This run uses the ASAP7 PDK with modified .lib files. The gates' delay, capacitance and power values were changed, so the results differ from those of the original ASAP7. The other PDK files (.lef, .gds, wire RC) are unchanged.

**config.mk**
```make
export PLATFORM = asap7
export DESIGN_NAME = fp_align
export DESIGN_NICKNAME = d
export VERILOG_FILES = /design/src/rtl/fp_align.sv
export SDC_FILE = /design/constraint.sdc
export NUM_CORES = 1
export LEC_CHECK = 0
export ABC_AREA = 1
export BC_NLDM_LIB_FILES = /design/modified/asap7sc7p5t_AO_RVT_FF_nldm_211120.lib /design/modified/asap7sc7p5t_INVBUF_RVT_FF_nldm_220122.lib /design/modified/asap7sc7p5t_OA_RVT_FF_nldm_211120.lib /design/modified/asap7sc7p5t_SIMPLE_RVT_FF_nldm_211120.lib /design/modified/asap7sc7p5t_SEQ_RVT_FF_nldm_220123.lib
export BUFFER_PORTS_ARGS = -buffer_cell BUFx2_ASAP7_75t_R
export CORE_MARGIN = 1.2
export CORE_UTILIZATION = 50
export CORNER = BC
export CTS_CLUSTER_DIAMETER = 8
export DETAILED_ROUTE_END_ITERATION = 12
export PLACE_DENSITY = 0.7
export SYNTH_ARGS = -nofsm -noshare
export SYNTH_HDL_FRONTEND = slang
export SYNTH_SLANG_ARGS = --single-unit
```
**constraint.sdc**
```tcl
# times in ps, capacitances in fF
create_clock -name clk -period 229 [get_ports clk]
set_input_delay 34.35 -clock clk [delete_from_list [all_inputs] [get_ports clk]]
set_output_delay 34.35 -clock clk [all_outputs]
set_load 2 [all_outputs]
```
**src/rtl/fp_align.sv**
```systemverilog
`default_nettype none
// +-----------------------------------------------------------------------------+
// | fp_align - FP adder pre-add alignment: order operands, shift small, G/S bits |
// | Revision: 1.0                                                               |
// +-----------------------------------------------------------------------------+
module fp_align #(
  parameter int EXP_W  = 8,
  parameter int FRAC_W = 23
) (
  input  logic                  clk,
  input  logic                  rst,
  input  logic                  in_valid,
  output logic                  in_ready,
  input  logic [EXP_W+FRAC_W:0] a,
  input  logic [EXP_W+FRAC_W:0] b,
  output logic                  out_valid,
  input  logic                  out_ready,
  output logic [EXP_W-1:0]      exp_out,
  output logic                  sign_big,
  output logic                  eff_sub,
  output logic                  swap,
  output logic [FRAC_W:0]       frac_big,
  output logic [FRAC_W:0]       frac_small,
  output logic                  guard,
  output logic                  sticky,
  output logic                  special
);

  localparam int SIG_W = FRAC_W + 1;
  localparam int W     = EXP_W + FRAC_W + 1;

  // Stage 1: unpack and order by magnitude
  logic [EXP_W-1:0] w_exp_a, w_exp_b;
  logic [SIG_W-1:0] w_sig_a, w_sig_b;
  logic             s1_swap_d;

  assign w_exp_a   = a[W-2 -: EXP_W];
  assign w_exp_b   = b[W-2 -: EXP_W];
  assign w_sig_a   = (w_exp_a == '0) ? '0 : {1'b1, a[FRAC_W-1:0]};
  assign w_sig_b   = (w_exp_b == '0) ? '0 : {1'b1, b[FRAC_W-1:0]};
  assign s1_swap_d = b[W-2:0] > a[W-2:0];

  logic [EXP_W-1:0] s1_exp_big_d, s1_exp_small_d, s1_diff_d;
  logic [SIG_W-1:0] s1_sig_big_d, s1_sig_small_d;

  assign s1_exp_big_d   = s1_swap_d ? w_exp_b : w_exp_a;
  assign s1_exp_small_d = s1_swap_d ? w_exp_a : w_exp_b;
  assign s1_sig_big_d   = s1_swap_d ? w_sig_b : w_sig_a;
  assign s1_sig_small_d = s1_swap_d ? w_sig_a : w_sig_b;
  assign s1_diff_d      = s1_exp_big_d - s1_exp_small_d;

  logic             s1_valid_q, s1_sign_big_q, s1_eff_sub_q, s1_swap_q, s1_special_q;
  logic [EXP_W-1:0] s1_exp_q, s1_diff_q;
  logic [SIG_W-1:0] s1_sig_big_q, s1_sig_small_q;

  // Stage 2: right shift with guard/sticky extraction
  logic [2*SIG_W-1:0] w_ext;
  logic               w_far;
  logic [SIG_W-1:0]   s2_frac_small_d;
  logic               s2_guard_d, s2_sticky_d;

  assign w_ext = {s1_sig_small_q, {SIG_W{1'b0}}} >> s1_diff_q;
  // Beyond SIG_W every bit, including the guard position, has fallen into sticky.
  assign w_far           = s1_diff_q > EXP_W'(SIG_W);
  assign s2_frac_small_d = w_far ? '0   : w_ext[2*SIG_W-1:SIG_W];
  assign s2_guard_d      = w_far ? 1'b0 : w_ext[SIG_W-1];
  assign s2_sticky_d     = w_far ? |s1_sig_small_q : |w_ext[SIG_W-2:0];

  logic             out_valid_q, sign_big_q, eff_sub_q, swap_q, guard_q, sticky_q, special_q;
  logic [EXP_W-1:0] exp_q;
  logic [SIG_W-1:0] frac_big_q, frac_small_q;
  logic             w_s2_load;

  assign w_s2_load = ~out_valid_q | out_ready;
  assign in_ready  = ~s1_valid_q | w_s2_load;

  always_ff @(posedge clk) begin
    if (rst) begin
      s1_valid_q     <= 1'b0;
      s1_sign_big_q  <= 1'b0;
      s1_eff_sub_q   <= 1'b0;
      s1_swap_q      <= 1'b0;
      s1_special_q   <= 1'b0;
      s1_exp_q       <= '0;
      s1_diff_q      <= '0;
      s1_sig_big_q   <= '0;
      s1_sig_small_q <= '0;
      out_valid_q    <= 1'b0;
      sign_big_q     <= 1'b0;
      eff_sub_q      <= 1'b0;
      swap_q         <= 1'b0;
      guard_q        <= 1'b0;
      sticky_q       <= 1'b0;
      special_q      <= 1'b0;
      exp_q          <= '0;
      frac_big_q     <= '0;
      frac_small_q   <= '0;
    end else begin
      if (in_ready) begin
        s1_valid_q <= in_valid;
        if (in_valid) begin
          s1_sign_big_q  <= s1_swap_d ? b[W-1] : a[W-1];
          s1_eff_sub_q   <= a[W-1] ^ b[W-1];
          s1_swap_q      <= s1_swap_d;
          s1_special_q   <= (&w_exp_a) | (&w_exp_b);
          s1_exp_q       <= s1_exp_big_d;
          s1_diff_q      <= s1_diff_d;
          s1_sig_big_q   <= s1_sig_big_d;
          s1_sig_small_q <= s1_sig_small_d;
        end
      end
      if (w_s2_load) begin
        out_valid_q <= s1_valid_q;
        if (s1_valid_q) begin
          sign_big_q   <= s1_sign_big_q;
          eff_sub_q    <= s1_eff_sub_q;
          swap_q       <= s1_swap_q;
          special_q    <= s1_special_q;
          exp_q        <= s1_exp_q;
          frac_big_q   <= s1_sig_big_q;
          frac_small_q <= s2_frac_small_d;
          guard_q      <= s2_guard_d;
          sticky_q     <= s2_sticky_d;
        end
      end
    end
  end

  assign out_valid  = out_valid_q;
  assign exp_out    = exp_q;
  assign sign_big   = sign_big_q;
  assign eff_sub    = eff_sub_q;
  assign swap       = swap_q;
  assign frac_big   = frac_big_q;
  assign frac_small = frac_small_q;
  assign guard      = guard_q;
  assign sticky     = sticky_q;
  assign special    = special_q;

endmodule
`default_nettype wire
```
**asap7_excerpts/config.mk**
```make
# From asap7/config.mk (excerpt)
# The design's config.mk overrides what is set with ?=.
export DONT_USE_CELLS          = *x1p*_ASAP7* *xp*_ASAP7*
export DONT_USE_CELLS          += SDF* ICG*
export MIN_ROUTING_LAYER       ?= M2
export MIN_CLK_ROUTING_LAYER   ?= M4
export MAX_ROUTING_LAYER       ?= M7
```
**asap7_excerpts/tech.lef**
```lef
# From asap7/lef/asap7_tech_1x_201209.lef (excerpt)
LAYER M2
  TYPE ROUTING ;
  DIRECTION HORIZONTAL ;
  WIDTH 0.018 ;
  PITCH 0.045 0.036 ;
END M2
LAYER M3
  TYPE ROUTING ;
  DIRECTION VERTICAL ;
  PITCH 0.036 ;
  WIDTH 0.018 ;
END M3
LAYER M4
  TYPE ROUTING ;
  DIRECTION HORIZONTAL ;
  PITCH 0.048 ;
  WIDTH 0.024 ;
END M4
LAYER M5
  TYPE ROUTING ;
  DIRECTION VERTICAL ;
  PITCH 0.048 ;
  WIDTH 0.024 ;
END M5
LAYER M6
  TYPE ROUTING ;
  DIRECTION HORIZONTAL ;
  PITCH 0.064 ;
  WIDTH 0.032 ;
END M6
LAYER M7
  TYPE ROUTING ;
  DIRECTION VERTICAL ;
  PITCH 0.064 ;
  WIDTH 0.032 ;
  TYPE ROUTING ;
  DIRECTION VERTICAL ;
END M7
# From asap7/lef/asap7sc7p5t_28_R_1x_220121a.lef (excerpt)
SITE asap7sc7p5t
  CLASS CORE ;
  SIZE 0.054 BY 0.270 ;
END asap7sc7p5t
```
**asap7_excerpts/setRC.tcl**
```tcl
# From asap7/setRC.tcl (excerpt)
# kohm/um and fF/um, for estimates until the routed wires are extracted.
set_layer_rc -layer M2 -resistance 4.62311E-02 -capacitance 1.84542E-01
set_layer_rc -layer M3 -resistance 3.63251E-02 -capacitance 1.53955E-01
set_layer_rc -layer M4 -resistance 2.03083E-02 -capacitance 1.89434E-01
set_layer_rc -layer M5 -resistance 1.93005E-02 -capacitance 1.71593E-01
set_layer_rc -layer M6 -resistance 1.18619E-02 -capacitance 1.76146E-01
set_layer_rc -layer M7 -resistance 1.25311E-02 -capacitance 1.47030E-01
set_wire_rc -signal -resistance 3.23151E-02 -capacitance 1.73323E-01
set_wire_rc -clock -resistance 5.13971E-02 -capacitance 1.44549E-01
```
**asap7_excerpts/modified/cells.lib**
```liberty
/* modified .lib: these are not the original PDK's values */
/* An excerpt, not the whole library; the values are the modified ones that the flow read. It holds,
   for a selection of cell families, the type with the most total area after synthesis (run 1). Some
   cells of the worst setup path after layout (run 1) are included. Some of that path's arcs have
   their delay table, with only the index points near the path's slews and loads. Further tables are
   examples, with their first few index points only. All files have the units and conditions of the
   first. Everything else is left out. */
/* /design/modified/asap7sc7p5t_AO_RVT_FF_nldm_211120.lib (modified) */
library (asap7sc7p5t_AO_RVT_FF_nldm_211120) {
  delay_model : table_lookup;
  capacitive_load_unit (1,ff);
  leakage_power_unit : "1pW";
  time_unit : "1ps";
  voltage_unit : "1V";
  nom_voltage : 0.77;
  lu_table_template (delay_template_7x7_x1) {
    variable_1 : input_net_transition;
    variable_2 : total_output_net_capacitance;
  }
  power_lut_template (power_template_7x7_x1) {
    variable_1 : input_transition_time;
    variable_2 : total_output_net_capacitance;
  }
  cell (AO21x1_ASAP7_75t_R) {
    area : 0.08748;
    leakage_power () {
      value : 68.0725;
    }
    pin (Y) {
      direction : output;
      function : "(A1 * A2) + (B)";
      max_capacitance : 46.08;
      timing () {
        related_pin : "A2";
        timing_sense : positive_unate;
        timing_type : combinational;
        cell_fall (delay_template_7x7_x1) {
          index_1 ("10, 20, 40");
          index_2 ("2.88, 5.76, 11.52");
          values ( \
            "10.6178, 14.1408, 20.9696", \
            "11.9737, 15.4977, 22.3371", \
            "13.9018, 17.5029, 24.3781" \
          );
        }
      }
      internal_power () {
        related_pin : "B";
        when : "(!A1 * !A2)";
        rise_power (power_template_7x7_x1) {
          index_1 ("5, 10");
          index_2 ("0.72, 1.44, 2.88");
          values ( \
            "0.163178, 0.170854, 0.177512", \
            "0.155342, 0.161659, 0.16855" \
          );
        }
      }
    }
    pin (A1) {
      direction : input;
      capacitance : 0.830811;
    }
    pin (A2) {
      direction : input;
      capacitance : 0.849792;
    }
    pin (B) {
      direction : input;
      capacitance : 0.85018;
    }
  }
}
/* /design/modified/asap7sc7p5t_INVBUF_RVT_FF_nldm_220122.lib (modified) */
library (asap7sc7p5t_INVBUF_RVT_FF_nldm_211120) {
  lu_table_template (delay_template_7x7_x1) {
    variable_1 : input_net_transition;
    variable_2 : total_output_net_capacitance;
  }
  cell (BUFx2_ASAP7_75t_R) {
    area : 0.0729;
    leakage_power () {
      value : 60.885;
    }
    pin (Y) {
      direction : output;
      function : "A";
      max_capacitance : 92.16;
      timing () {
        related_pin : "A";
        timing_sense : positive_unate;
        timing_type : combinational;
        cell_rise (delay_template_7x7_x1) {
          index_1 ("5, 10, 20");
          index_2 ("1.44, 2.88, 5.76");
          values ( \
            "10.7797, 12.7225, 16.1674", \
            "12.075, 14.0128, 17.4598", \
            "14.3705, 16.2962, 19.7345" \
          );
        }
      }
    }
    pin (A) {
      direction : input;
      capacitance : 0.703991;
    }
  }
  cell (INVx1_ASAP7_75t_R) {
    area : 0.04374;
    leakage_power () {
      value : 32.6162;
    }
    pin (Y) {
      direction : output;
      function : "!A";
      max_capacitance : 46.08;
      timing () {
        related_pin : "A";
        timing_sense : negative_unate;
        timing_type : combinational;
        cell_fall (delay_template_7x7_x1) {
          index_1 ("5, 10");
          index_2 ("1.44, 2.88, 5.76");
          values ( \
            "5.35818, 8.17265, 13.7753", \
            "6.66684, 9.55055, 15.0987" \
          );
        }
      }
    }
    pin (A) {
      direction : input;
      capacitance : 0.96404;
    }
  }
}
/* /design/modified/asap7sc7p5t_OA_RVT_FF_nldm_211120.lib (modified) */
library (asap7sc7p5t_OA_RVT_FF_nldm_211120) {
  lu_table_template (delay_template_7x7_x1) {
    variable_1 : input_net_transition;
    variable_2 : total_output_net_capacitance;
  }
  power_lut_template (power_template_7x7_x1) {
    variable_1 : input_transition_time;
    variable_2 : total_output_net_capacitance;
  }
  cell (OA21x2_ASAP7_75t_R) {
    area : 0.10206;
    leakage_power () {
      value : 124.313;
    }
    pin (Y) {
      direction : output;
      function : "(A1 * B) + (A2 * B)";
      max_capacitance : 92.16;
      timing () {
        related_pin : "A1";
        timing_sense : positive_unate;
        timing_type : combinational;
        cell_rise (delay_template_7x7_x1) {
          index_1 ("5, 10, 20");
          index_2 ("1.44, 2.88");
          values ( \
            "13.5709, 15.7666", \
            "14.839, 17.0352", \
            "17.2702, 19.4438" \
          );
        }
      }
      internal_power () {
        related_pin : "B";
        when : "(!A1 * A2)";
        rise_power (power_template_7x7_x1) {
          index_1 ("5, 10");
          index_2 ("1.44, 2.88");
          values ( \
            "0.229944, 0.240585", \
            "0.223696, 0.233631" \
          );
        }
      }
    }
    pin (A1) {
      direction : input;
      capacitance : 0.797681;
    }
    pin (A2) {
      direction : input;
      capacitance : 0.836552;
    }
    pin (B) {
      direction : input;
      capacitance : 0.820854;
    }
  }
}
/* /design/modified/asap7sc7p5t_SIMPLE_RVT_FF_nldm_211120.lib (modified) */
library (asap7sc7p5t_SIMPLE_RVT_FF_nldm_250407) {
  lu_table_template (delay_template_7x7) {
    variable_1 : input_net_transition;
    variable_2 : total_output_net_capacitance;
  }
  cell (AND2x2_ASAP7_75t_R) {
    area : 0.08748;
    cell_leakage_power : 56.6615;
    leakage_power () {
      value : 56.6615;
    }
    pin (Y) {
      direction : output;
      function : "(A * B)";
      max_capacitance : 92.16;
      timing () {
        related_pin : "A";
        timing_sense : positive_unate;
        timing_type : combinational;
        cell_rise (delay_template_7x7) {
          index_1 ("5, 10");
          index_2 ("1.44, 2.88");
          values ( \
            "12.3142, 14.4228", \
            "13.1362, 15.2427" \
          );
        }
      }
    }
    pin (A) {
      direction : input;
      capacitance : 0.565527;
    }
    pin (B) {
      direction : input;
      capacitance : 0.577011;
    }
  }
  cell (MAJx2_ASAP7_75t_R) {
    area : 0.13122;
    cell_leakage_power : 68.8392;
    leakage_power () {
      value : 68.8392;
    }
    pin (Y) {
      direction : output;
      function : "(A * B) + (A * C) + (B * C)";
      max_capacitance : 92.16;
      timing () {
        related_pin : "A";
        timing_sense : positive_unate;
        timing_type : combinational;
        cell_rise (delay_template_7x7) {
          index_1 ("5, 10, 20");
          index_2 ("1.44, 2.88, 5.76");
          values ( \
            "8.87527, 10.2484, 12.5974", \
            "9.64664, 11.0176, 13.3609", \
            "11.1725, 12.5394, 14.8773" \
          );
        }
      }
    }
    pin (A) {
      direction : input;
      capacitance : 0.943927;
    }
    pin (B) {
      direction : input;
      capacitance : 1.7885;
    }
    pin (C) {
      direction : input;
      capacitance : 1.5402;
    }
  }
  cell (NAND2x1_ASAP7_75t_R) {
    area : 0.08748;
    cell_leakage_power : 35.7812;
    leakage_power () {
      value : 35.7812;
    }
    pin (Y) {
      direction : output;
      function : "(!A) + (!B)";
      max_capacitance : 46.08;
      timing () {
        related_pin : "B";
        timing_sense : negative_unate;
        timing_type : combinational;
        cell_rise (delay_template_7x7) {
          index_1 ("10, 20");
          index_2 ("1.44, 2.88, 5.76");
          values ( \
            "7.23896, 10.1398, 15.7895", \
            "9.3732, 12.6033, 18.2634" \
          );
        }
      }
    }
    pin (A) {
      direction : input;
      capacitance : 1.0574;
    }
    pin (B) {
      direction : input;
      capacitance : 1.05894;
    }
  }
  cell (NOR2x1_ASAP7_75t_R) {
    area : 0.08748;
    cell_leakage_power : 29.8174;
    leakage_power () {
      value : 29.8174;
    }
    pin (Y) {
      direction : output;
      function : "(!A * !B)";
      max_capacitance : 46.08;
      timing () {
        related_pin : "B";
        timing_sense : negative_unate;
        timing_type : combinational;
        cell_fall (delay_template_7x7) {
          index_1 ("10, 20, 40, 80, 160");
          index_2 ("0.72, 1.44, 2.88, 5.76");
          values ( \
            "5.32031, 6.80424, 9.4344, 14.5349", \
            "6.60772, 8.56987, 11.7077, 16.8835", \
            "8.33715, 10.8877, 15.0055, 21.4156", \
            "10.625, 13.9807, 19.394, 27.8861", \
            "13.6877, 18.1118, 25.1843, 36.3224" \
          );
        }
      }
    }
    pin (A) {
      direction : input;
      capacitance : 1.57969;
    }
    pin (B) {
      direction : input;
      capacitance : 1.60108;
    }
  }
  cell (OR2x2_ASAP7_75t_R) {
    area : 0.08748;
    cell_leakage_power : 88.6432;
    leakage_power () {
      value : 88.6432;
    }
    pin (Y) {
      direction : output;
      function : "(A) + (B)";
      max_capacitance : 92.16;
      timing () {
        related_pin : "A";
        timing_sense : positive_unate;
        timing_type : combinational;
        cell_rise (delay_template_7x7) {
          index_1 ("5, 10, 20");
          index_2 ("1.44, 2.88");
          values ( \
            "11.9983, 13.9768", \
            "13.3093, 15.2826", \
            "15.7802, 17.7534" \
          );
        }
      }
    }
    pin (A) {
      direction : input;
      capacitance : 0.688943;
    }
    pin (B) {
      direction : input;
      capacitance : 0.68645;
    }
  }
  cell (XNOR2x2_ASAP7_75t_R) {
    area : 0.16038;
    cell_leakage_power : 101.881;
    leakage_power () {
      value : 101.881;
    }
    pin (Y) {
      direction : output;
      function : "(A * B) + (!A * !B)";
      max_capacitance : 92.16;
      timing () {
        related_pin : "A";
        timing_sense : non_unate;
        timing_type : combinational;
        cell_rise (delay_template_7x7) {
          index_1 ("5, 10");
          index_2 ("1.44, 2.88, 5.76");
          values ( \
            "18.6618, 20.7024, 24.3662", \
            "19.7016, 21.7472, 25.4072" \
          );
        }
      }
    }
    pin (A) {
      direction : input;
      capacitance : 1.34198;
    }
    pin (B) {
      direction : input;
      capacitance : 1.25778;
    }
  }
}
/* /design/modified/asap7sc7p5t_SEQ_RVT_FF_nldm_220123.lib (modified) */
library (asap7sc7p5t_SEQ_RVT_FF_nldm_220123) {
  lu_table_template (delay_template_7x7) {
    variable_1 : input_net_transition;
    variable_2 : total_output_net_capacitance;
  }
  power_lut_template (passive_power_template_7x1) {
    variable_1 : input_transition_time;
  }
  cell (DFFHQNx1_ASAP7_75t_R) {
    area : 0.2916;
    leakage_power () {
      value : 150.698;
    }
    pin (QN) {
      direction : output;
      function : "IQN";
      max_capacitance : 46.08;
      timing () {
        related_pin : "CLK";
        timing_sense : non_unate;
        timing_type : rising_edge;
        cell_fall (delay_template_7x7) {
          index_1 ("10, 20");
          index_2 ("0.72, 1.44, 2.88");
          values ( \
            "19.2352, 21.2707, 24.5641", \
            "20.7828, 22.8189, 26.1088" \
          );
        }
      }
    }
    pin (CLK) {
      direction : input;
      capacitance : 0.668173;
      internal_power () {
        when : "(!D * !QN)";
        fall_power (passive_power_template_7x1) {
          index_1 ("5, 10, 20");
          values ( \
            "1.03651, 1.02815, 1.0207" \
          );
        }
      }
    }
    pin (D) {
      direction : input;
      capacitance : 0.795328;
    }
    ff (IQN,IQNN) {
      clocked_on : "CLK";
      next_state : "!D";
    }
  }
}
```
The following results are with the modified .lib, not the original.
The excerpt's cells in the synthesized netlist (run 1)
- cells by type (cell type ; count ; area (sq um)):
    DFFHQNx1 ; 132 ; 38.491
    AO21x1 ; 207 ; 18.108
    OA21x2 ; 145 ; 14.799
    NAND2x1 ; 116 ; 10.148
    INVx1 ; 201 ; 8.792
    NOR2x1 ; 92 ; 8.048
    BUFx2 ; 68 ; 4.957
    AND2x2 ; 54 ; 4.724
    MAJx2 ; 9 ; 1.181
    XNOR2x2 ; 5 ; 0.802
    OR2x2 ; 9 ; 0.787
    other types (25) ; 204 ; 24.932
    all cells ; 1242 ; 135.769

Cell delays on the worst setup path of the routed design (run 1)
Extracted parasitics: loads include the wires, and delays are computed at the effective capacitance, not at the whole load.
- path type: register to register
- launch clock arrival: 56.6 ps
- arc by arc (cell type ; arc ; transitions ; input wire delay (ps) ; slew at the input (ps) ; output load (fF) ; cell delay (ps) ; arrival at the output (ps)):
    DFFHQNx1 ; CLK to QN ; rise to fall ; 0.0 ; 11.2 ; 1.90 ; 22.5 ; 79.1
    INVx1 ; A to Y ; fall to rise ; 0.1 ; 11.5 ; 16.03 ; 38.7 ; 117.9
    NOR2x1 ; B to Y ; rise to fall ; 2.7 ; 86.4 ; 4.94 ; 25.4 ; 146.0
    AO21x1 ; A2 to Y ; fall to fall ; 0.8 ; 35.0 ; 3.17 ; 13.6 ; 160.3
    NAND2x1 ; B to Y ; fall to rise ; 0.4 ; 10.5 ; 2.42 ; 9.2 ; 170.0
    AO21x1 ; A1 to Y ; rise to rise ; 0.2 ; 23.0 ; 3.38 ; 11.4 ; 181.6
    NOR2x1 ; B to Y ; rise to fall ; 0.3 ; 12.3 ; 1.72 ; 7.7 ; 189.6
    AOI21x1 ; B to Y ; fall to rise ; 0.1 ; 17.8 ; 1.06 ; 6.1 ; 195.8
    INVx1 ; A to Y ; rise to fall ; 0.1 ; 9.1 ; 1.85 ; 7.2 ; 203.1
    AO21x1 ; B to Y ; fall to fall ; 0.1 ; 9.7 ; 1.73 ; 9.6 ; 212.8
    NOR2x1 ; B to Y ; fall to rise ; 0.2 ; 6.3 ; 2.15 ; 7.5 ; 220.5
    AO31x2 ; A1 to Y ; rise to rise ; 0.3 ; 12.2 ; 1.17 ; 8.6 ; 229.3
    AO21x1 ; A1 to Y ; rise to rise ; 0.1 ; 4.5 ; 1.98 ; 8.0 ; 237.5
    AOI21x1 ; A2 to Y ; rise to fall ; 0.3 ; 7.9 ; 0.85 ; 3.5 ; 241.3
- arrival: 241.3 ps
- data required time: 281.1 ps
- setup slack: 39.8 ps

The following results are with the modified .lib, not the original.
==> key figures, run 1 <==
Outcome
  • Status: finished clean

STA
  • Peak Freq: between 5000 and 6000 MHz
  • Slew HR: 0.640
  • Setup TNS: 0 ps
  • Worst Max-Slew Pin Slew: 115 ps
  • Final Hold Vio Count: 0
  • Skew final: between 6 and 7 ps
  • Pins Over Slew Limit: 0
  • Worst Slack Setup Final: approximately 40 ps
  • Setup violations, final: 0
  • Hold slack: 1.12 ps
  • Minimum clock period: 189 ps
  • Tcrit/Tclk final: 0.826
  • RSZ-0062 raised after global routing: false

Die
  • Initial Utilization: 0.511
  • Width of the die: between 15 and 20 um
  • Core Region: around 270 um2
  • Top Ports: about 130
  • DIE AREA: approximately 360 um2
  • Die H: 18.9 um
  • Row count: 60

Yosys
  • Syn Std Cell Area: ~140 um2
  • Syn_area_per_cell: between 0.1 and 0.15 um2
  • Async S/R FF share, synth: 0
  • Register area share after synthesis: 0.284
  • Most frequent cell after synthesis: AO21x1
  • Yosys warning count: 1
  • Mapped Cells: around 1200
  • Yosys cell types: 36
  • Synth Flop Type: DFFHQNx1
  • Yosys top cell by area: DFFHQNx1
  • Synth area leaders: DFFHQNx1 (28%), AO21x1 (13%), OA21x2 (11%)
  • Commonest cells post-synth: AO21x1 (207), INVx1 (201), OA21x2 (145), DFFHQNx1 (132), NAND2x1 (116)
  • Share of the synthesized area in the top cell type: 0.284
  • #FFs+latches synth: 132
  • Syn nets: 1310

Setup path
  • Register-to-Register Path Depth: 13
  • Worst path max stage delay: roughly 39 ps
  • Crit path required time: 281 ps
  • Startpoint types: flop
  • Crit path top cell by count: AO21x1
  • Worst Path Arrival: 241 ps
  • Worst reg2reg path startpoint: s1_diff_q[7]
  • Cells along the critical path: INVx1 -> NOR2x1 -> AO21x1 -> NAND2x1 -> AO21x1 -> NOR2x1 -> AOI21x1 -> INVx1 -> AO21x1 -> NOR2x1 -> AO31x2 -> AO21x1 -> AOI21x1
  • R2R Setup Slk: around 40 ps
  • Crit path kind: flop to flop
  • Reg2Reg Capture Point: sticky
  • CP max FO: 10
  • Critical-path top delay cell: INVx1
  • Setup crit end kind: flop

Clock network
  • Clk sinks: between 100 and 150
  • Max Root-Sink Buffers: 2
  • Root Driver: BUFx4
  • H-tree depth: 4
  • Post-CTS Setup Repair Bufs: 0
  • CTS tree: built
  • CTS clock-pin slew for the worst setup and hold paths: between 10 and 15 ps
  • Worst skew pair latency: slightly below 60 ps
  • Clock buffer count from CTS: 17

Route
  • Wire per inst: around 2.1 um
  • Pre-antenna DRT Iters: 4
  • Starting DRT DRC Count: approximately 220
  • Post-Route WL: 3.18 mm
  • Vias: approximately 11000
  • Post-route DRC: 0
  • Antenna Nets Post-Route: 0
  • Vias per Instance: roughly 7.3

Placement
  • DP Worst Slack: 5.87 ps
  • Gpl congestion: just under 0.6
  • Post-detail-place hpwl: ~2.4 mm
  • IO buf count: between 100 and 150

Pwr
  • Worst vdd ir: approximately 9800 uV
  • Internal power: 2.62 mW
  • Psw: ~1.2 mW
  • Leak: slightly below 80 nW
  • Reg power frac: 0.370
  • PwrDens: 24500 mW/mm2
  • Clock group share of total power: 0.329
  • Switching fraction of total power: 0.309
  • Power share of the combinational group: 0.301

Cells and area
  • Final Util: 0.582
  • NumNets Final: 1450
  • Share of layout cells above drive strength 1: 0.338
  • Area growth, synth to finish: 14.1%
  • N_diodes: 0

GRT
  • First-pass GRT wire length: 4.96 mm
  • Gr usage total: 0.106
  • Largest net degree at the start of global routing: 57
  • Grt total ovfl: 0
  • Vias in the first global route: between 10000 and 15000

Min path
  • Worst Hold Endpoint: out_valid
  • Hold Crit Class: primary input to flop
  • Hold Crit Start: out_ready
  • Hold Crit Depth: 3

Flow run
  • MaxCap Viol Count: 0
==> how the worst max path moves through the flow <==
stage	start	end	cells past startpoint
floorplan	a[27]	s1_sig_small_q[23]	14
finish	s1_diff_q[7]	sticky	13
CTS	s1_diff_q[7]	frac_small[4]	11
global placement	b[29]	s1_diff_q[1]	14
detailed placement	b[29]	s1_diff_q[4]	16
global route	s1_diff_q[7]	sticky	13
==> placed cells by master (no fill, tap or decap), drive strengths merged <==
cell     count
CKINVDC      1
OR2          9
OR5          4
OA211        4
BUF        216
AO22        19
AND5         3
INV        215
OA21       145
MAJ          9
NAND2      123
OAI22        1
AND4         6
AOI221       1
AND2        54
AO21       207
XOR2         1
AO32        24
AOI21       38
OR4          6
DFFHQN     132
NAND3        3
AOI22       20
NOR2        95
AOI211       6
XNOR2        8
AND3        32
AO31         3
OAI21       10
==> logic make-up (layout without fill, tap and decap cells) <==
| family | Yosys count | after routing | synth area share |
|---|---|---|---|
| adders and majority gates | 9 | 9 | 0.00870 |
| DFF | 132 | 132 | 0.284 |
| and+or+nand+nor | 335 | 335 | 0.225 |
| xor gates and xnor gates | 9 | 9 | 0.0110 |
| AOI/OAI and AO/OA | 478 | 478 | 0.363 |
| buffers and inverters | 279 | 432 | 0.109 |
==> flip-flops by register name, summed over array words and instances, names as in the netlist <==
signal / flops
eff_sub: 1
s1_special_q: 1
s1_valid_q: 1
sign_big: 1
sticky: 1
exp_out: 8
s1_exp_q: 8
guard: 1
out_valid: 1
s1_sig_small_q: 24
swap: 1
frac_small: 24
special: 1
frac_big: 24
s1_swap_q: 1
s1_eff_sub_q: 1
s1_diff_q: 8
s1_sig_big_q: 24
s1_sign_big_q: 1
==> routing by layer <==
layer / global-route usage / routed length [um]
M4: 0.0230 / 330
M3: 0.212 / 1530
M7: 0 / 0
M5: 0.0358 / 120
M2: 0.243 / 1190
M6: 0 / 1
==> worst max-delay path, delay by kind of cell, from the launching register on <==
family                 cells  cell delay [ps]
AOI/OAI and AO/OA          7               61
and+or+nand+nor            4               50
buffers and inverters      2               46
DFF                        1               22
==> power groups by stage <==
| stage | Clock, mW | Sequential [mW] | Combinational, mW |
|---|---|---|---|
| finish | 1.25 | 1.40 | 1.14 |
| global route | 1.28 | 1.40 | 1.18 |
| CTS | 1.25 | 1.40 | 1.14 |
| detailed placement | 0 | 1.44 | 1.14 |
| global placement | 0 | 1.44 | 1.13 |
| floorplan | 0 | 1.43 | 0.956 |
==> area by class of cell <==
| class | instances | area [um2] |
|---|---|---|
| clock buffers | 22 | 4.87 |
| clock inverters | 10 | 1.08 |
| fillers | 1536 | 111 |
| inverters | 206 | 9.11 |
| multi-input cells | 831 | 82.4 |
| flip-flops and latches | 132 | 38.5 |
| well taps | 120 | 3.50 |
| repair buffers | 194 | 15.4 |
==> stage by stage <==
step | instances | total power [mW] | area [um2]
2_1_floorplan | 1242 | 2.39 | 136
3_3_place_gp | 1479 | 2.57 | 149
3_5_place_dp | 1479 | 2.58 | 149
4_1_cts | 1513 | 3.79 | 155
5_1_grt | 1515 | 3.87 | 155
6_report | 1515 | 3.79 | 155
==> what timing repair did <==
item / CTS / global route
gates resized for setup: 0 / 0
hold buffers: 2 / 2
hold endpoints to repair: 2 / 2
No activity file was read; power rests on OpenSTA's default activity.
==> inputs of run 2 (changes only) <==
--- a/config.mk
+++ b/config.mk
@@ -5,7 +5,7 @@
 export SDC_FILE = /design/constraint.sdc
 export NUM_CORES = 1
 export LEC_CHECK = 0
-export ABC_AREA = 1
+export ABC_AREA = 0
 export BC_NLDM_LIB_FILES = /design/modified/asap7sc7p5t_AO_RVT_FF_nldm_211120.lib /design/modified/asap7sc7p5t_INVBUF_RVT_FF_nldm_220122.lib /design/modified/asap7sc7p5t_OA_RVT_FF_nldm_211120.lib /design/modified/asap7sc7p5t_SIMPLE_RVT_FF_nldm_211120.lib /design/modified/asap7sc7p5t_SEQ_RVT_FF_nldm_220123.lib
 export BUFFER_PORTS_ARGS = -buffer_cell BUFx2_ASAP7_75t_R
 export CORE_MARGIN = 1.2
@@ -13,7 +13,7 @@
 export CORNER = BC
 export CTS_CLUSTER_DIAMETER = 8
 export DETAILED_ROUTE_END_ITERATION = 12
-export PLACE_DENSITY = 0.7
+export PLACE_DENSITY = 0.73
 export SYNTH_ARGS = -nofsm -noshare
 export SYNTH_HDL_FRONTEND = slang
 export SYNTH_SLANG_ARGS = --single-unit
==> constraint.sdc (replaced) <==
# times in ps, capacitances in fF
create_clock -name clk -period 170 [get_ports clk]
set_input_delay 25.5 -clock clk [delete_from_list [all_inputs] [get_ports clk]]
set_output_delay 25.5 -clock clk [all_outputs]
set_load 2 [all_outputs]
The following results are with the modified .lib, not the original.
==> run 2 against run 1 <==
The flow now finishes with violations (negative setup slack). Sequential share of layout area fell by 1.4 points. Synthesized cell count fell by 14%. Wire length down 0.54%. Non-clock buffer count increased by 176. Fmax decreased by 17%.
==> key figures, run 2 <==
Clock network
  • CTS tree: built
  • H-tree depth: 4 (unchanged)
  • Root Driver: BUFx4
  • Clock buffer count from CTS: 17 (unchanged)
  • CTS clock-pin slew for the worst setup and hold paths: 12 ps (about the same)
  • Clk sinks: 132 (unchanged)
  • Max Root-Sink Buffers: 2 (unchanged)
  • Worst skew pair latency: 59 ps (about the same)

Die
  • Top Ports: 132 (unchanged)
  • Initial Utilization: 0.515 (+0.00462)
  • DIE AREA: 341 um2 (-4.4%)
  • Row count: 58 (-3.3%)
  • Die H: 18.5 um (-2.2%)
  • Width of the die: 18.5 um (-2.2%)
  • Core Region: 250 um2 (-5.9%)

STA
  • RSZ-0062 raised after global routing: true
  • Final Hold Vio Count: 0 (unchanged)
  • Minimum clock period: 228 ps (+38.8 ps)
  • Setup violations, final: 14 (+14)
  • Worst Slack Setup Final: -58.0 ps (-97.8 ps)
  • Pins Over Slew Limit: 0 (unchanged)
  • Slew HR: 0.586 (-0.0544)
  • Skew final: 7.77 ps (+1.17 ps)
  • Tcrit/Tclk final: 1.34 (+0.515)
  • Peak Freq: 4390 MHz (-17%)
  • Worst Max-Slew Pin Slew: 132 ps (+17.4 ps)

Setup path
  • R2R Setup Slk: -58 ps (-98 ps)
  • CP max FO: 14 (+4)
  • Critical-path top delay cell: OA211x2
  • Crit path required time: 225 ps (-56 ps)
  • Critical path buffer and inverter count: 1 (-1)
  • Crit path kind: flop to flop
  • Cells along the critical path: BUFx6f -> OA211x2 -> AND2x2 -> OA21x2 -> OR5x1 -> OA31x2 -> OR5x1 -> OA33x2 -> OA21x2 -> OA21x2
  • Worst Path Arrival: 283 ps (+42 ps)
  • Reg2Reg Capture Point: sticky
  • Crit path top cell by count: OA21x2
  • Register-to-Register Path Depth: 10 (-3)
  • Worst path max stage delay: 29 ps (-10 ps)
  • Worst reg2reg path startpoint: s1_diff_q[7]
  • Startpoint types: flop
  • Setup crit end kind: flop
  • CP top delay family: compound AO/OA/AOI/OAI gates

Route
  • Vias per Instance: 7.34 (+0.49%)
  • Starting DRT DRC Count: 310 (+40%)
  • Pre-antenna DRT Iters: 4 (unchanged)
  • Antenna Nets Post-Route: 0 (unchanged)
  • Wire per inst: 2.10 um (+0.19%)
  • Post-Route WL: 3.16 mm (-0.54%)
  • Post-route DRC: 0 (unchanged)
  • Vias: 11042 (-0.24%)

Pwr
  • Reg power frac: 0.374 (+0.004)
  • Power share of the combinational group: 0.332 (+0.031)
  • Total power draw: 5.07 mW (+34%)
  • Leak: 92.8 nW (+17%)
  • Internal power: 3.56 mW (+36%)
  • PwrDens: 30900 mW/mm2 (+26%)
  • Psw: 1.51 mW (+29%)
  • Worst vdd ir: 16300 uV (+66%)
  • Switching fraction of total power: 0.298 (-0.0108)
  • Clock group share of total power: 0.294 (-0.035)

Yosys
  • Synth Flop Type: DFFHQNx1
  • Async S/R FF share, synth: 0 (unchanged)
  • Syn Std Cell Area: 129 um2 (-5.0%)
  • Register area share after synthesis: 0.299 (+0.0150)
  • Syn nets: 1138 (-13%)
  • Yosys top cell by area: DFFHQNx1
  • Main combinational cell family by area after synthesis: compound AO/OA/AOI/OAI gates
  • Synth area leaders: DFFHQNx1 (30%), OA211x2 (10%), AND2x2 (6.6%)
  • Post-synthesis compound-gate area fraction: 0.309 (-0.0539)
  • Share of the synthesized area in the top cell type: 0.299 (+0.0150)
  • XOR/XNOR Fraction of Synth Area: 0.0289 (+0.0180)
  • Yosys cell types: 44 (+22%)
  • Mapped Cells: 1070 (-14%)
  • Adder-Cell Fraction of Synth Area: 0.00712 (-0.00157)
  • Most frequent cell after synthesis: INVx1
  • Simple-Gate Fraction of Synth Area: 0.246 (+0.0217)
  • Syn_area_per_cell: 0.121 um2 (+10%)
  • #FFs+latches synth: 132 (unchanged)
  • Yosys warning count: 1 (unchanged)
  • Commonest cells post-synth: INVx1 (164), DFFHQNx1 (132), OA211x2 (114), AND2x2 (98), BUFx2 (66)

GRT
  • Grt total ovfl: 0 (unchanged)
  • Gr usage total: 0.110 (+0.00429)
  • Vias in the first global route: 10057 (-0.34%)
  • First-pass GRT wire length: 4.98 mm (+0.26%)
  • Largest net degree at the start of global routing: 58 (+1.8%)

Cells and area
  • Commonest non-fill, non-tap cell in the layout: BUFx3
  • N_diodes: 0 (unchanged)
  • Area growth, synth to finish: 27.5%
  • Share of layout cells above drive strength 1: 0.554 (+0.216)
  • NumNets Final: 1444 (-0.41%)
  • Leading cell types in the layout, fill and taps excluded: BUFx3 (207), INVx1 (162), DFFHQNx1 (129), BUFx2 (127), OA211x2 (114)

Placement
  • Gpl congestion: 0.588 (+1.5%)
  • DP Worst Slack: -65.3 ps (-71.2 ps)
  • IO buf count: 131 (unchanged)
  • Post-detail-place hpwl: 2.45 mm (+2.4%)

Min path
  • Hold Crit Class: primary input to flop
  • Hold Crit Start: in_valid
  • Worst Hold Endpoint: s1_diff_q[2]
  • Hold Crit Depth: 4 (+1)

Outcome
  • Failing checks: negative setup slack
  • Status: finished with violations

Flow run
  • MaxCap Viol Count: 0 (unchanged)
[run 2: cell count changes after synthesis, sizes merged, moves of 58 or more]
cell   change
AND2      +65
AO21     -161
NAND2     -63
NOR2      -82
OA21     -106
OA211    +110
OR3       +58
[run 2: worst max path at each step]
stage	from	endpoint	slack, ps	cells past startpoint
2_1_floorplan	a[27]	s1_sig_small_q[14]	-57	14
3_3_place_gp	a[28]	s1_diff_q[7]	-64	12
3_5_place_dp	a[28]	s1_diff_q[7]	-65	12
4_1_cts	s1_diff_q[0]	sticky	-60	11
5_1_grt	s1_diff_q[0]	sticky	-61	11
6_report	s1_diff_q[7]	sticky	-58	10
[run 2: per-stage QoR]
stage	utilization	std cells	cell area, um2	setup TNS (ps)	hold slack, ps
global route	0.657	1504	164	-259	0.223
global placement	0.622	1454	156	-4009	32.9
detailed placement	0.622	1454	156	-4122	33.2
CTS	0.653	1501	164	-230	0.0535
finish	0.657	1504	164	-209	2.28
floorplan	-	1070	130	-3315	27.9
[run 2: logic make-up after synthesis]
group                    Yosys count
XOR/XNOR                          23
adder cells (fa/ha/maj)            7
AND/OR/NAND/NOR                  339
buffers and inverters            248
AO/OA/AOI/OAI                    321
flip-flops                       132
[run 2: area by class of cell]
cell class              instances  area, um2
repair buffers                370       32.7
flip-flops and latches        132       38.5
multi-input cells             690       77.6
clock inverters                12       1.08
clock buffers                  19       3.88
fillers                      1314       85.8
well taps                     116       3.38
inverters                     165       7.29
[run 2: worst reg2reg max path, stage by stage (launching register included)]
cell and delay (ps):
DFFHQNx2 28, BUFx6f 16, OA211x2 32, AND2x2 15
OA21x2 15, OR5x1 27, OA31x2 17, OR5x1 22
OA33x2 25, OA21x2 15, OA21x2 14
[run 2: timing repair]
item	4_1_cts	5_1_grt
setup buffers	6	2
pin swaps	31	16
hold buffers	7	1
hold endpoints to repair	7	1
setup endpoints to repair	77	35
resized for setup	52	14
cloned	3	0
[run 2: power groups by stage]
stage / sequential (mW) / clock, mW / combinational [mW]
3_3_place_gp: 1.95 / 0 / 1.61
6_report: 1.90 / 1.49 / 1.68
4_1_cts: 1.90 / 1.49 / 1.67
3_5_place_dp: 1.95 / 0 / 1.62
5_1_grt: 1.90 / 1.53 / 1.74
2_1_floorplan: 1.94 / 0 / 1.17
[run 2: layer usage]
layer	routed length, um	vias up	GRT usage
M4	327	99	0.0256
M6	0	0	0
M5	86	0	0.0240
M2	1210	5833	0.263
M1	-	4399	-
M3	1540	711	0.221
M7	0	-	0
==> inputs of run 3 (changes only) <==
--- a/config.mk
+++ b/config.mk
@@ -14,6 +14,7 @@
 export CTS_CLUSTER_DIAMETER = 8
 export DETAILED_ROUTE_END_ITERATION = 12
 export PLACE_DENSITY = 0.73
+export SKIP_LAST_GASP = 1
 export SYNTH_ARGS = -nofsm -noshare
 export SYNTH_HDL_FRONTEND = slang
 export SYNTH_SLANG_ARGS = --single-unit
The following results are with the modified .lib, not the original.
==> run 3 against run 2 <==
The flow still finishes with violations (negative setup slack). Die area is the same. Non-clock buffer count is the same. Setup slack is essentially flat. Final area shrank 0.40%. Sequential power is essentially flat. Critical path type unchanged. Largest cell class unchanged. Highest routed layer unchanged.
==> key figures, run 3 (synthesis gave the netlist of run 2 again) <==
Die
  • Top Ports: 132 (unchanged)
  • Core Region: 250 um2 (unchanged)
  • Initial Utilization: 0.515 (unchanged)
  • Die H: 18.5 um (unchanged)
  • Row count: 58 (unchanged)
  • Width of the die: 18.5 um (unchanged)
  • DIE AREA: 341 um2 (unchanged)

Setup path
  • Worst Path Arrival: 283 ps (about the same)
  • R2R Setup Slk: -58 ps (about the same)
  • Critical Path Start: s1_diff_q[0]
  • CP max FO: 7 (-7)
  • Critical Path Sink: sticky
  • Worst reg2reg path startpoint: s1_diff_q[0]
  • Register-to-Register Path Depth: 11 (+1)
  • Setup crit end kind: flop
  • Crit path required time: 225 ps (about the same)
  • Startpoint types: flop
  • Reg2Reg Capture Point: sticky
  • Crit path kind: flop to flop

Route
  • Wire per inst: 2.10 um (-0.13%)
  • Vias per Instance: 7.36 (+0.18%)
  • Post-Route WL: 3.16 mm (-0.13%)
  • Vias: 11062 (+0.18%)
  • Starting DRT DRC Count: 315 (+1.6%)
  • Post-route DRC: 0 (unchanged)
  • Pre-antenna DRT Iters: 4 (unchanged)
  • Antenna Nets Post-Route: 0 (unchanged)

Cells and area
  • Leading cell types in the layout, fill and taps excluded: BUFx3 (210), INVx1 (162), DFFHQNx1 (129), BUFx2 (127), OA211x2 (114)
  • Share of layout cells above drive strength 1: 0.553 (-0.00144)
  • Finished layout cell area: 164 um2 (-0.40%)
  • Commonest non-fill, non-tap cell in the layout: BUFx3
  • Multi-input gate area: 77.3 um2 (-0.39%)
  • Layout fillers: 1322 (+0.61%)
  • N_diodes: 0 (unchanged)
  • Seq. cell area: 38.5 um2 (unchanged)
  • Area growth, synth to finish: 27.0%
  • NumNets Final: 1444 (unchanged)

Pwr
  • Psw: 1.51 mW (-0.19%)
  • PwrDens: 30900 mW/mm2 (+0.19%)
  • Worst vdd ir: 16400 uV (+0.18%)
  • Leak: 92.2 nW (-0.65%)
  • Reg power frac: 0.375 (about the same)
  • Power share of the combinational group: 0.331 (about the same)
  • Internal power: 3.56 mW (-0.22%)
  • Switching fraction of total power: 0.298 (about the same)
  • Clock group share of total power: 0.294 (about the same)

STA
  • Pins Over Slew Limit: 0 (unchanged)
  • Peak Freq: 4390 MHz (about the same)
  • Tcrit/Tclk final: 1.34 (about the same)
  • Final Hold Vio Count: 0 (unchanged)
  • Worst Max-Slew Pin Slew: 136 ps (+3.27 ps)
  • Slew HR: 0.576 (-0.0102)
  • Worst Slack Setup Final: -58.0 ps (+0.0446 ps)
  • Setup violations, final: 14 (unchanged)
  • Skew final: 7.70 ps (-0.0725 ps)
  • RSZ-0062 raised after global routing: true
  • Minimum clock period: 228 ps (-0.0446 ps)

Min path
  • Hold Crit Start: b[21]
  • Hold Crit Class: primary input to flop

Outcome
  • Status: finished with violations
  • Failing checks: negative setup slack

Clock network
  • H-tree depth: 4 (unchanged)
  • Root Driver: BUFx4
  • Clk sinks: 132 (unchanged)
  • CTS clock-pin slew for the worst setup and hold paths: 12 ps (about the same)
  • CTS tree: built
  • Clock buffer count from CTS: 17 (unchanged)
  • Worst skew pair latency: 59 ps (about the same)
  • Max Root-Sink Buffers: 2 (unchanged)

Placement
  • Gpl congestion: 0.588 (unchanged)
  • DP Worst Slack: -65.3 ps (unchanged)
  • IO buf count: 131 (unchanged)
  • Post-detail-place hpwl: 2.45 mm (unchanged)
  • Placed cell area: 156 um2 (unchanged)

GRT
  • Largest net degree at the start of global routing: 58 (unchanged)
  • First-pass GRT wire length: 4.97 mm (-0.16%)
  • Gr usage total: 0.110 (-0.000180)
  • Vias in the first global route: 10031 (-0.26%)
  • Grt total ovfl: 0 (unchanged)

Flow run
  • MaxCap Viol Count: 0 (unchanged)
## run 3: timing repair
item                                   in CTS  in global routing
setup buffers                               6                  2
gates resized for setup                    46                  8
endpoints found under the hold margin       7                  1
hold buffers                                7                  1
setup endpoints to repair                  77                 35
cloned                                      3                  0
pin swaps                                  30                 12
## run 3: cell type report
class                      instances  share of cell area
timing repair buffer             370               0.198
clock inverter                    12             0.00659
tap                              116              0.0206
clock buffer                      19              0.0237
multi-input combinational        690               0.472
sequential                       132               0.235
inverter                         165              0.0445
## run 3: critical path, cell delays in order, from the launching register on
cell,delay (ps)
DFFHQNx2,32
BUFx6f,15
BUFx6f,12
OA211x2,19
OA21x2,17
AND2x4,12
OR5x1,24
OA31x2,17
OR5x1,21
OA33x2,25
OA21x2,15
OA21x2,14
## run 3: per-stage QoR
stage	utilization	hold WS (ps)	TNS [ps]	total power, mW	instances
after detailed placement	0.622	33.2	-4122	3.57	1454
after floorplan	-	27.9	-3315	3.11	1070
final	0.654	2.92	-227	5.06	1504
after global routing	0.654	0.223	-285	5.16	1504
after CTS	0.652	0.0535	-252	5.05	1501
after global placement	0.622	32.9	-4009	3.56	1454
## run 3: how the worst min path moves through the flow
stage	endpoint	slack [ps]	cells past startpoint
after floorplan	s1_valid_q	28	2
after global placement	frac_small[2]	33	2
after detailed placement	frac_small[2]	33	2
after CTS	s1_sig_big_q[3]	0.05	3
after global routing	s1_sig_small_q[21]	0.2	4
final	s1_sig_small_q[21]	3	4
## run 3: layer usage
metal / up-vias / routed length, um / share of wire / global-route usage
M3: 713 / 1540 / 0.49 / 0.220
M6: 0 / 0 / 0 / 0
M2: 5855 / 1210 / 0.38 / 0.263
M7: - / 0 / 0 / 0
M4: 93 / 320 / 0.10 / 0.0256
M5: 0 / 85 / 0.027 / 0.0240
M1: 4401 / - / - / -
## run 3: power by group through the flow
stage	Clock [mW]	Sequential [mW]	Combinational [mW]
floorplan	0	1.94	1.17
global placement	0	1.95	1.61
detailed placement	0	1.95	1.62
CTS	1.49	1.90	1.66
global route	1.53	1.90	1.73
finish	1.49	1.90	1.67
